**src/rtl/fifo_pkg.sv**
```systemverilog
// Shared types and helpers for the synchronous FIFO.
package fifo_pkg;

    // Occupancy class held in the FIFO state register
    typedef enum logic [1:0] {
        EMPTY   = 2'd0,
        PARTIAL = 2'd1,
        FULL    = 2'd2
    } fifo_state_t;

    // Address width for a given depth; never narrower than one bit
    function automatic int fifo_width(input int unsigned depth);
        return (depth <= 1) ? 1 : $clog2(depth);
    endfunction

endpackage

```
**src/rtl/fifo_mem.sv**
```systemverilog
// FIFO storage: one write port, one registered read port.
// The read register holds its value unless a read is enabled.
module fifo_mem
    import fifo_pkg::*;
#(
    parameter int DWIDTH = 8,
    parameter int DEPTH  = 16,
    localparam int AW    = fifo_width(DEPTH)
) (
    input  logic              clk,
    input  logic              rst,
    input  logic              we,
    input  logic [AW-1:0]     waddr,
    input  logic [DWIDTH-1:0] wdata,
    input  logic              re,
    input  logic [AW-1:0]     raddr,
    output logic [DWIDTH-1:0] rdata
);

    logic [DWIDTH-1:0] r_mem [DEPTH];
    logic [DWIDTH-1:0] r_rdata;

    // Array write; contents are not cleared by reset
    always_ff @(posedge clk) begin
        if (we) r_mem[waddr] <= wdata;
    end

    // Registered read data, cleared on reset, held when no read
    always_ff @(posedge clk) begin
        if (rst)     r_rdata <= '0;
        else if (re) r_rdata <= r_mem[raddr];
    end

    assign rdata = r_rdata;

endmodule

```
**src/rtl/sync_fifo_param.sv**
```systemverilog
// Single-clock parameterised FIFO with registered status flags.
// Optional sticky overflow/underflow flags: define FIFO_ERR_FLAGS_EN.
module sync_fifo_param
    import fifo_pkg::*;
#(
    parameter int DWIDTH   = 8,
    parameter int DEPTH    = 16,
    parameter int AF_LEVEL = DEPTH - 2,
    parameter int AE_LEVEL = 2,
    localparam int AW      = fifo_width(DEPTH)
) (
    input  logic              clk,
    input  logic              rst,
    input  logic              wr,
    input  logic              rd,
    input  logic [DWIDTH-1:0] din,
    output logic [DWIDTH-1:0] dout,
    output logic [AW-1:0]     wrptr,
    output logic [AW-1:0]     rdptr,
    output logic [AW:0]       count,
    output logic              full,
    output logic              empty,
    output logic              almost_full,
    output logic              almost_empty,
    output logic              overflow,
    output logic              underflow
);

    localparam logic [AW:0] DEPTH_CNT = (AW+1)'(DEPTH);
    localparam logic [AW:0] AF_CNT    = (AW+1)'(AF_LEVEL);
    localparam logic [AW:0] AE_CNT    = (AW+1)'(AE_LEVEL);

    fifo_state_t   state, w_state_nxt;
    logic [AW-1:0] r_wrptr, r_rdptr;
    logic [AW:0]   r_count, w_count_nxt;
    logic          r_af, r_ae;
    logic          w_rd_acc, w_wr_acc;

    // A read needs data; a write needs room, or a slot freed by a same-cycle read
    assign w_rd_acc = rd && (state != EMPTY);
    assign w_wr_acc = wr && ((state != FULL) || w_rd_acc);

    // Occupancy after this edge
    always_comb begin
        w_count_nxt = r_count;
        if (w_wr_acc && !w_rd_acc)      w_count_nxt = r_count + 1'b1;
        else if (!w_wr_acc && w_rd_acc) w_count_nxt = r_count - 1'b1;
    end

    // Next state classified from next occupancy
    always_comb begin
        w_state_nxt = PARTIAL;
        if (w_count_nxt == '0)             w_state_nxt = EMPTY;
        else if (w_count_nxt == DEPTH_CNT) w_state_nxt = FULL;
    end

    // State register
    always_ff @(posedge clk) begin
        if (rst) state <= EMPTY;
        else     state <= w_state_nxt;
    end

    // Pointers, count and threshold flags; power-of-two depth wraps for free
    always_ff @(posedge clk) begin
        if (rst) begin
            r_wrptr <= '0;
            r_rdptr <= '0;
            r_count <= '0;
            r_af    <= 1'b0;
            r_ae    <= 1'b1;
        end else begin
            if (w_wr_acc) r_wrptr <= r_wrptr + 1'b1;
            if (w_rd_acc) r_rdptr <= r_rdptr + 1'b1;
            r_count <= w_count_nxt;
            r_af    <= (w_count_nxt >= AF_CNT);
            r_ae    <= (w_count_nxt <= AE_CNT);
        end
    end

    fifo_mem #(
        .DWIDTH (DWIDTH),
        .DEPTH  (DEPTH)
    ) u_mem (
        .clk   (clk),
        .rst   (rst),
        .we    (w_wr_acc),
        .waddr (r_wrptr),
        .wdata (din),
        .re    (w_rd_acc),
        .raddr (r_rdptr),
        .rdata (dout)
    );

    assign wrptr        = r_wrptr;
    assign rdptr        = r_rdptr;
    assign count        = r_count;
    assign full         = (state == FULL);
    assign empty        = (state == EMPTY);
    assign almost_full  = r_af;
    assign almost_empty = r_ae;

`ifdef FIFO_ERR_FLAGS_EN
    logic r_ovf, r_unf;

    // Sticky error flags, cleared only by reset
    always_ff @(posedge clk) begin
        if (rst) begin
            r_ovf <= 1'b0;
            r_unf <= 1'b0;
        end else begin
            if (wr && !w_wr_acc)       r_ovf <= 1'b1;
            if (rd && (state == EMPTY)) r_unf <= 1'b1;
        end
    end

    assign overflow  = r_ovf;
    assign underflow = r_unf;
`else
    assign overflow  = 1'b0;
    assign underflow = 1'b0;
`endif

endmodule

```
**config.mk**
```make
export PLATFORM = asap7
export DESIGN_NAME = sync_fifo_param
export DESIGN_NICKNAME = d
export VERILOG_FILES = /design/src/rtl/fifo_pkg.sv /design/src/rtl/fifo_mem.sv /design/src/rtl/sync_fifo_param.sv
export SDC_FILE = /design/constraint.sdc
export NUM_CORES = 1
export LEC_CHECK = 0
export BUFFER_PORTS_ARGS = -buffer_cell BUFx2_ASAP7_75t_R
export CORE_UTILIZATION = 55
export CORNER = TC
export DETAILED_ROUTE_END_ITERATION = 8
export PLACE_DENSITY = 0.78
export SYNTH_ARGS = -nofsm -noshare
export SYNTH_HDL_FRONTEND = slang
export SYNTH_SLANG_ARGS = --single-unit
```
**constraint.sdc**
```tcl
# times in ps, capacitances in fF
create_clock -name clk -period 240 [get_ports clk]
set_clock_uncertainty 5 [all_clocks]
set_input_delay 48 -clock clk [delete_from_list [all_inputs] [get_ports clk]]
set_output_delay 48 -clock clk [all_outputs]
set_load 1 [all_outputs]
```
==> out/summary.txt, run 1 <==
=================================================================================================
Setup WS pre-CTS                                                                         -39.9 ps
Worst setup path category                                                              reg -> reg
Initial Util                                                                                0.556
Final worst hold slack                                                                    6.77 ps
Internal Power                                                                            1.84 mW
Final Critical Period                                                                      293 ps
Via count normalized by instance count                                                       7.71
Leakage power                                                                              140 nW
Switching share of total power                                                              0.278
Clock tree root driver cell                                                          BUFx4_ASAP7_75t_R
Count of final max-slew check failures                                                          0
TritonCTS clock tree                                                                         done
Gate count after technology mapping                                                           818
Count of maximum capacitance violations                                                         0
Detailed-routed wire length on M4                                                          379 um
Dpl hpwl                                                                                  1490 um
Clock power share                                                                           0.295
Number of vias in the routed layout                                                          7956
Kind of start point of the critical path                                                     flop
Number of primary I/O pins                                                                     39
Die outline width                                                                         15.9 um
Number of distinct library cell variants in the gate-level netlist after synthesis             33
Portion of total power attributed to combinational logic                                    0.311
GRT Overall Usage                                                                           0.122
Maximum clock rate                                                                       3410 MHz
Sequential-to-total area share from yosys stat                                              0.421
Vias in the first global route                                                               7156
M3 WL post-DR                                                                             1230 um
Critical path peak fanout                                                                       9
Required @ worst endpoint                                                                  311 ps
Worst setup path startpoint                                                              rdptr[0]
Start of the worst register-to-register path                                             rdptr[0]
First-pass GRT wire length                                                                3810 um
DR WL/cell                                                                                2.47 um
Slowest stage cell, crit path                                                        DFFHQNx3_ASAP7_75t_R
Number of DRC markers in iteration 0                                                          175
Most frequent cells in the layout                                                    151 x DFFHQNx1_ASAP7_75t_R, 126 x NAND2x1_ASAP7_75t_R, 100 x OA21x2_ASAP7_75t_R
Layout net count                                                                              931
Number of CTS-inserted buffers                                                                 17
Tot Pwr                                                                                   2.55 mW
Number of sinks on the clock net                                                              153
Layout cell share with drive strength beyond 1                                              0.443
Power per cell area                                                                  20100 mW/mm2
Count of synthesis-stage warnings from yosys                                                    1
Count of unresolved DRC violations after routing                                                0
Maximum buffer depth of the clock tree                                                          2
Sequence of cells on the critical path                                               BUFx12f, BUFx12f, NAND2x1, OA211x2, OR4x1, AND4x1, OA211x2
Slew at the pin with the worst max-slew slack                                              122 ps
Total negative slack for setup checks                                                    -4650 ps
Detailed Routing Iterations Pass 1                                                              4
Cell area after synthesis                                                                 106 um2
Worst min-delay path category                                                           in -> reg
Run status                                                                           finished, violations left
Final weighted congestion in routability-driven placement                                   0.582
Most common cell after layout, fill and taps aside                                   DFFHQNx1_ASAP7_75t_R
Routed WL                                                                                 2550 um
Slowest cell delay on critical path                                                         83 ps
Crit path setup slack, layout                                                            -53.2 ps
Number of I/O port buffers                                                                     36
Final period utilization                                                                     1.22
Core region area                                                                          190 um2
Full die area                                                                             252 um2
Latest clock arrival within the worst-skew pair                                             88 ps
Number of hold violations in the final report                                                   0
Worst hold path startpoint                                                                 din[7]
Detailed-routing wirelength on M2                                                          883 um
Filler cells                                                                                  831
Layout-stage area growth over the synthesis result                                          19.9%
Number of standard-cell rows in the floorplan                                                  51
Violations in the final reports                                                      setup timing
Count of endpoints failing setup in the final report                                          154
Sequential cell area in the final layout                                                 44.7 um2
Post-Synthesis Mean Instance Area                                                       0.129 um2
Inserted Diodes                                                                                 0
Antenna Nets Post-Route                                                                         0
Sequential power share                                                                      0.394
Unrepaired setup endpoints after global routing                                               yes
Arrival time of data at the critical path endpoint                                         364 ps
Overall overflow remaining after global route                                                   0
H-tree levels                                                                                   4
Largest net degree at the start of global routing                                              28
Worst max-slew margin expressed relative to the limit                                       0.619
Synth Register Bits                                                                           153
Die Y                                                                                     15.9 um
Type of element capturing the critical path                                                  flop
Peak VDD IR                                                                             0.00591 V
Total area of multi-input combinational cells                                            55.3 um2
Switching Power                                                                            709 uW
Clock edge transition at the registers on the reported setup and hold paths                 16 ps
=================================================================================================
[state kept, by name (all words and copies together) (netlist names)]
signal	flops
u_mem.rdata	8
almost_full	1
count	5
u_mem.r_mem	128
wrptr	4
almost_empty	1
state	2
rdptr	4
[path summary, 6_finish.rpt]
kind                         to  slack [ps]  cells past startpoint
min reg2reg  u_mem.r_mem[11][2]          59                      2
min          u_mem.r_mem[10][7]           7                      2
max reg2reg      u_mem.rdata[7]         -53                      7
max              u_mem.rdata[7]         -53                      7
[layer usage]
layer | global-route usage | vias to the layer above | part of all wire
M7 | 0 | - | 0
M6 | 0 | 0 | 0
M5 | 0.0324 | 0 | 0.020
M4 | 0.0355 | 54 | 0.15
M3 | 0.240 | 665 | 0.48
M2 | 0.287 | 4306 | 0.35
M1 | - | 2931 | -
[what timing repair did]
item | 4_1_cts | 5_1_grt
endpoints found under the setup margin | 162 | 158
gates resized for setup | 76 | 35
setup buffers | 22 | 10
gates cloned | 18 | 3
hold buffers | 1 | 0
pin swaps | 40 | 37
hold endpoints to repair | 5 | 0
[power by group through the flow]
stage                     clock, mW  combinational, mW  sequential (mW)
after floorplan                   0              0.569             1.02
after global placement            0              0.651             1.03
after detailed placement          0              0.658             1.03
after CTS                     0.750              0.751             1.00
after global routing          0.775              0.819             1.01
final                         0.752              0.793             1.01
[critical path, delay by kind of cell (launching register included)]
| family | cells | cell delay, ps |
|---|---|---|
| compound gates | 2 | 70 |
| buf+inv | 2 | 51 |
| flops | 1 | 83 |
| simple gates | 3 | 70 |
[logic make-up after synthesis]
group,share of synthesized area
AND/OR/NAND/NOR,0.245
AO/OA/AOI/OAI,0.231
flip-flops,0.421
buffers and inverters,0.0877
XOR/XNOR,0.0140
other,0.000413
[area by class of cell]
class	count	area share
tap	102	0.0234
timing repair buffer	130	0.113
clock inverter	3	0.00172
sequential	153	0.352
clock buffer	27	0.0425
tie	2	0.000689
timing repair inverter	1	0.000689
multi-input combinational	534	0.436
inverter	80	0.0300
[metrics by stage]
stage	util	instances	area, um2
floorplan	-	819	108
global placement	0.589	952	112
detailed placement	0.589	952	112
CTS	0.654	1022	124
global route	0.667	1032	127
finish	0.667	1032	127
[synthesized netlist by cell type (all sizes together)]
master	instances	area [um2]
NAND2	155	14.1
DFFHQN	153	44.6
OA21	100	10.2
INV	80	3.59
AO21	67	5.86
BUF	61	5.70
AND3	43	4.11
OA211	43	5.02
AND2	36	3.21
OR3	20	1.75
AO221	18	2.62
NOR2	11	0.962
XNOR2	9	1.49
OR4	7	0.714
AND4	4	0.423
OR2	3	0.262
OAI21	2	0.233
AND5	1	0.117
AO22	1	0.131
AOI211	1	0.175
NAND3	1	0.292
OA31	1	0.219
TIELO	1	0.0437
No activity file was read; power rests on OpenSTA's default activity.
==> inputs of run 2 (changes only) <==
Settings changed: TNS_END_PERCENT from default to 50.
==> run 2 against run 1 <==
  * The flow still finishes with violations (setup timing)
  * Sequential power about the same
  * Non-clock buffer count decreased by 14
  * Sequential share of layout area increased by 0.81 points
  * Wire length decreased by 5.3%
  * Die area unchanged
  * Utilization decreased by 1.5 points
  * Setup slack improved by 3.6 ps
  * Cell count decreased by 1.5%
  * Hold slack got worse by 0.29 ps
  * Register-to-register slack improved by 4 ps
  * Fmax increased by 1.3%
  * Final area decreased by 2.3%
==> out/summary.txt, run 2 (synthesis gave the netlist of run 1 again) <==
==========================================================================================
Clock edge transition at the registers on the reported setup and hold paths          18 ps
Final worst hold slack                                                             6.48 ps
Slack of the worst reg-to-reg path                                                  -50 ps
Unrepaired setup endpoints after global routing                                        yes
DR WL/cell                                                                         2.37 um
Layout cell share with drive strength beyond 1                                       0.416
Latest clock arrival within the worst-skew pair                                      86 ps
Number of DRC markers in iteration 0                                                   194
Final period utilization                                                              1.21
Type of element capturing the critical path                                           flop
Tot Pwr                                                                            2.48 mW
Area of placed instances                                                           112 um2
Clock tree root driver cell                                                   BUFx4_ASAP7_75t_R
Largest net degree at the start of global routing                                       28
Routed WL                                                                          2410 um
Inserted Diodes                                                                          0
Number of hold violations in the final report                                            0
Full die area                                                                      252 um2
TritonCTS clock tree                                                                  done
Die Y                                                                              15.9 um
Most frequent cells in the layout                                             152 x DFFHQNx1_ASAP7_75t_R, 140 x NAND2x1_ASAP7_75t_R, 100 x OA21x2_ASAP7_75t_R
Endpoint of the lowest-slack register-to-register path                        u_mem.rdata[4]
Worst hold path startpoint                                                          din[3]
Count of unresolved DRC violations after routing                                         0
Count of final max-slew check failures                                                   0
Detailed Routing Iterations Pass 1                                                       4
H-tree levels                                                                            4
Start of the worst register-to-register path                                      rdptr[0]
Layout-stage area growth over the synthesis result                                   17.2%
Min-Delay Path Depth                                                                     2
Number of vias in the routed layout                                                   7709
Power per cell area                                                           20000 mW/mm2
Vias in the first global route                                                        7062
Count of maximum capacitance violations                                                  0
Initial Util                                                                         0.556
Required @ worst endpoint                                                           304 ps
Layout net count                                                                       915
Max reg flops                                                                          128
Maximum buffer depth of the clock tree                                                   2
Setup WS pre-CTS                                                                  -44.0 ps
Die outline width                                                                  15.9 um
Overall overflow remaining after global route                                            0
Critical path peak fanout                                                               12
Core region area                                                                   190 um2
GRT Overall Usage                                                                    0.114
Violations in the final reports                                               setup timing
First-pass GRT wire length                                                         3620 um
Arrival time of data at the critical path endpoint                                  353 ps
Crit path setup slack, layout                                                     -49.5 ps
Number of primary I/O pins                                                              39
Worst max-slew margin expressed relative to the limit                                0.619
Count of endpoints failing setup in the final report                                   160
Worst min-delay path category                                                    in -> reg
Peak VDD IR                                                                      0.00708 V
Number of sinks on the clock net                                                       153
Number of CTS-inserted buffers                                                          17
Most common cell after layout, fill and taps aside                            DFFHQNx1_ASAP7_75t_R
Slew at the pin with the worst max-slew slack                                       122 ps
Number of I/O port buffers                                                              36
Most flops, register                                                           u_mem.r_mem
Dpl hpwl                                                                           1530 um
Via count normalized by instance count                                                7.58
Maximum clock rate                                                                3450 MHz
Final cell area excluding filler cells                                             124 um2
Kind of start point of the critical path                                              flop
Number of standard-cell rows in the floorplan                                           51
Run status                                                                    finished, violations left
Hold endpoint                                                                 u_mem.r_mem[2][3]
Count of cells along the worst register-to-register path                                 8
Antenna Nets Post-Route                                                                  0
Final weighted congestion in routability-driven placement                            0.581
Final Critical Period                                                               290 ps
Worst setup path category                                                       reg -> reg
Leakage power                                                                       135 nW
==========================================================================================
-- run 2: changes by cell type in the layout (fill, tap and decap cells not counted), moves of 7 or more --
cell | previous run | this run
NAND2x1_ASAP7_75t_R | 126 | 140
NAND2x2_ASAP7_75t_R | 38 | 24
BUFx6f_ASAP7_75t_R | 39 | 30
BUFx2_ASAP7_75t_R | 30 | 23
INVx5_ASAP7_75t_R | 0 | 7
-- run 2: area by class of cell --
| class | count | area [um2] |
|---|---|---|
| Tie cell | 2 | 0.0875 |
| Sequential cell | 153 | 44.6 |
| Multi-Input combinational cell | 533 | 53.9 |
| Clock inverter | 11 | 1.05 |
| Inverter | 80 | 3.75 |
| Clock buffer | 20 | 4.13 |
| Fill cell | 897 | 66.3 |
| Timing Repair Buffer | 116 | 13.5 |
| Tap cell | 102 | 2.97 |
-- run 2: critical path, stage by stage, from the launching register on --
cell and delay [ps]:
DFFHQNx3_ASAP7_75t_R 75, BUFx6f_ASAP7_75t_R 29, BUFx12f_ASAP7_75t_R 21, AND2x2_ASAP7_75t_R 22, AO21x1_ASAP7_75t_R 23, AO221x1_ASAP7_75t_R 29
INVx1_ASAP7_75t_R 13, AO221x1_ASAP7_75t_R 26, AND3x1_ASAP7_75t_R 25
-- run 2: how the worst max path moves through the flow --
stage / from / to / slack (ps) / depth (start not counted)
floorplan: state[0] / u_mem.r_mem[14][5] / -29 / 8
global placement: rdptr[0] / u_mem.rdata[5] / -41 / 8
detailed placement: rdptr[0] / u_mem.rdata[0] / -44 / 8
CTS: rdptr[0] / u_mem.rdata[4] / -43 / 8
global route: rdptr[0] / u_mem.rdata[4] / -54 / 8
finish: rdptr[0] / u_mem.rdata[4] / -50 / 8
-- run 2: power by group --
group / total [mW] / switching (mW) / internal (mW)
Clock: 0.698 / 0.316 / 0.383
Sequential: 0.999 / 0.0651 / 0.934
Combinational: 0.783 / 0.347 / 0.436
Total: 2.48 / 0.728 / 1.75
-- run 2: layer usage --
metal | track usage | vias up | wire length (um)
M1 | - | 2899 | -
M2 | 0.263 | 4184 | 822
M3 | 0.236 | 571 | 1220
M4 | 0.0290 | 55 | 315
M5 | 0.0285 | 0 | 56
M6 | 0 | 0 | 0
M7 | 0 | - | 0
-- run 2: timing repair --
action | CTS | global route
gates resized for setup | 67 | 18
setup endpoints to repair | 163 | 165
pin swaps | 30 | 29
hold endpoints to repair | 6 | 0
hold buffers | 1 | 0
setup buffers | 11 | 2
gates cloned | 10 | 6
-- run 2: metrics by stage --
step / utilization / TNS [ps] / cells
6_report: 0.652 / -4623 / 1017
5_1_grt: 0.652 / -5472 / 1017
3_5_place_dp: 0.591 / -3634 / 956
3_3_place_gp: 0.591 / -3281 / 956
2_1_floorplan: - / -2147 / 819
4_1_cts: 0.642 / -4274 / 1009
==> inputs of run 3 (changes only) <==
--- a/config.mk
+++ b/config.mk
@@ -12,2 +12,3 @@
 export PLACE_DENSITY = 0.78
+export RECOVER_POWER = 25
 export SYNTH_ARGS = -nofsm -noshare
--- a/constraint.sdc
+++ b/constraint.sdc
@@ -5,2 +5,2 @@
 set_output_delay 48 -clock clk [all_outputs]
-set_load 1 [all_outputs]
+set_load 10 [all_outputs]
==> run 3 against run 2 <==
  * Total power up 8.9%
  * Cell count increased by 0.88%
  * Sequential share of layout area down 1.1 points
  * Sequential power is essentially flat
  * Wire length shrank 0.17%
  * Largest power group unchanged
  * Fmax shrank 1.0%
  * Sequential cell count stayed put
  * The run still ends with setup timing unresolved
  * Highest routed layer unchanged
  * Hold slack better by 0.97 ps
==> out/summary.txt, run 3 (synthesis gave the netlist of run 1 again) <==
==========================================================================================
Tot Pwr                                                                            2.70 mW
Initial Util                                                                         0.556
Number of DRC markers in iteration 0                                                   200
Maximum buffer depth of the clock tree                                                   2
Inserted Diodes                                                                          0
Area of placed instances                                                           112 um2
Total negative slack for setup checks                                             -4988 ps
GRT Overall Usage                                                                    0.114
Number of standard-cell rows in the floorplan                                           51
Most frequent cells in the layout                                             151 x DFFHQNx1_ASAP7_75t_R, 126 x NAND2x1_ASAP7_75t_R, 100 x OA21x2_ASAP7_75t_R
Arrival time of data at the critical path endpoint                                  357 ps
Slew at the pin with the worst max-slew slack                                       120 ps
Number of vias in the routed layout                                                   7758
Switching share of total power                                                       0.299
Number of CTS-inserted buffers                                                          17
Latest clock arrival within the worst-skew pair                                      85 ps
Antenna Nets Post-Route                                                                  0
Max reg flops                                                                          128
Count of unresolved DRC violations after routing                                         0
Most flops, register                                                           u_mem.r_mem
Portion of total power attributed to combinational logic                             0.329
Filler cells                                                                           814
Final cell area excluding filler cells                                             128 um2
Count of final max-slew check failures                                                   0
Kind of start point of the critical path                                              flop
Final period utilization                                                              1.22
Peak VDD IR                                                                      0.00837 V
Leakage power                                                                       142 nW
Largest net degree at the start of global routing                                       46
Count of endpoints failing setup in the final report                                   161
Number of I/O port buffers                                                              36
Switching Power                                                                     806 uW
Clock edge transition at the registers on the reported setup and hold paths          15 ps
Count of maximum capacitance violations                                                  0
Unrepaired setup endpoints after global routing                                        yes
Run status                                                                    finished, violations left
Number of sinks on the clock net                                                       153
First-pass GRT wire length                                                         3590 um
Most common cell after layout, fill and taps aside                            DFFHQNx1_ASAP7_75t_R
Worst min-delay path category                                                    in -> reg
Number of primary I/O pins                                                              39
Cell total after placement                                                             945
Internal Power                                                                     1.89 mW
Finished Layout Cells                                                                 1026
DR WL/cell                                                                         2.35 um
H-tree levels                                                                            4
Overall overflow remaining after global route                                            0
Sequential power share                                                               0.372
Layout cell share with drive strength beyond 1                                       0.444
Maximum clock rate                                                                3420 MHz
Final worst hold slack                                                             7.45 ps
Number of hold violations in the final report                                            0
Dpl hpwl                                                                           1490 um
Via count normalized by instance count                                                7.56
Clock tree root driver cell                                                   BUFx4_ASAP7_75t_R
Critical path peak fanout                                                               45
Clock power share                                                                    0.299
Power per cell area                                                           21100 mW/mm2
Detailed Routing Iterations Pass 1                                                       4
Violations in the final reports                                               setup timing
Routed WL                                                                          2410 um
Worst setup path category                                                       reg -> reg
Sequential cell area in the final layout                                          44.7 um2
Slack of the worst reg-to-reg path                                                  -52 ps
Worst max-slew margin expressed relative to the limit                                0.625
Type of element capturing the critical path                                           flop
Die outline width                                                                  15.9 um
TritonCTS clock tree                                                                  done
Crit path setup slack, layout                                                     -52.5 ps
Core region area                                                                   190 um2
Total area of multi-input combinational cells                                     55.1 um2
Layout-stage area growth over the synthesis result                                   20.8%
Vias in the first global route                                                        7061
Final Critical Period                                                               292 ps
Full die area                                                                      252 um2
Die Y                                                                              15.9 um
Setup WS pre-CTS                                                                  -46.5 ps
Layout net count                                                                       923
Final weighted congestion in routability-driven placement                            0.592
Final Core Density                                                                   0.672
Required @ worst endpoint                                                           305 ps
==========================================================================================
-- run 3: changes by cell type in the layout (fill, tap and decap cells not counted), moves of 4 or more --
cell                 before  now
BUFx10_ASAP7_75t_R       17   21
BUFx12f_ASAP7_75t_R      11    5
BUFx2_ASAP7_75t_R        23   14
BUFx3_ASAP7_75t_R        52   47
BUFx6f_ASAP7_75t_R       30   54
INVx1_ASAP7_75t_R        67   63
INVx3_ASAP7_75t_R         3    7
INVx5_ASAP7_75t_R         7    2
NAND2x1_ASAP7_75t_R     140  126
NAND2x2_ASAP7_75t_R      24   38
-- run 3: timing repair --
action / 4_1_cts / 5_1_grt
endpoints found under the setup margin: 169 / 176
pin swaps: 40 / 42
setup buffers: 21 / 8
cloned: 12 / 7
hold buffers: 1 / 0
gates resized for setup: 109 / 45
endpoints found under the hold margin: 4 / 0
-- run 3: path summary, 6_finish.rpt --
kind	start	end	cells after the start
setup / recovery	rdptr[0]	u_mem.rdata[3]	6
hold / removal	din[7]	u_mem.r_mem[15][7]	2
setup reg to reg	rdptr[0]	u_mem.rdata[3]	6
hold reg to reg	u_mem.r_mem[11][4]	u_mem.r_mem[11][4]	2
-- run 3: power by group through the flow --
stage | Clock [mW] | Sequential [mW] | Combinational, mW
3_3_place_gp | 0 | 1.03 | 0.728
3_5_place_dp | 0 | 1.03 | 0.736
4_1_cts | 0.808 | 1.00 | 0.833
6_report | 0.807 | 1.01 | 0.888
2_1_floorplan | 0 | 1.02 | 0.638
5_1_grt | 0.829 | 1.01 | 0.912
-- run 3: layer usage --
metal | track usage | routed length [um] | share of wire | vias to the layer above
M7 | 0 | 0 | 0 | -
M1 | - | - | - | 2920
M3 | 0.245 | 1240 | 0.51 | 590
M6 | 0 | 0 | 0 | 0
M4 | 0.0231 | 314 | 0.13 | 44
M2 | 0.257 | 812 | 0.34 | 4204
M5 | 0.0255 | 40 | 0.017 | 0
-- run 3: cell type report --
cell class / instances / area share
Tie cell: 2 / 0.000684
Sequential cell: 153 / 0.349
Inverter: 80 / 0.0304
Tap cell: 102 / 0.0233
Multi-Input combinational cell: 535 / 0.431
Timing Repair Buffer: 122 / 0.117
Clock inverter: 5 / 0.00331
Clock buffer: 27 / 0.0450
-- run 3: critical path, cell delays in order (launching register included) --
cell and delay (ps):
DFFHQNx3_ASAP7_75t_R 79, BUFx10_ASAP7_75t_R 38, NAND2x1_ASAP7_75t_R 25, OA211x2_ASAP7_75t_R 30, OR4x1_ASAP7_75t_R 18, AND4x1_ASAP7_75t_R 37
OA211x2_ASAP7_75t_R 29
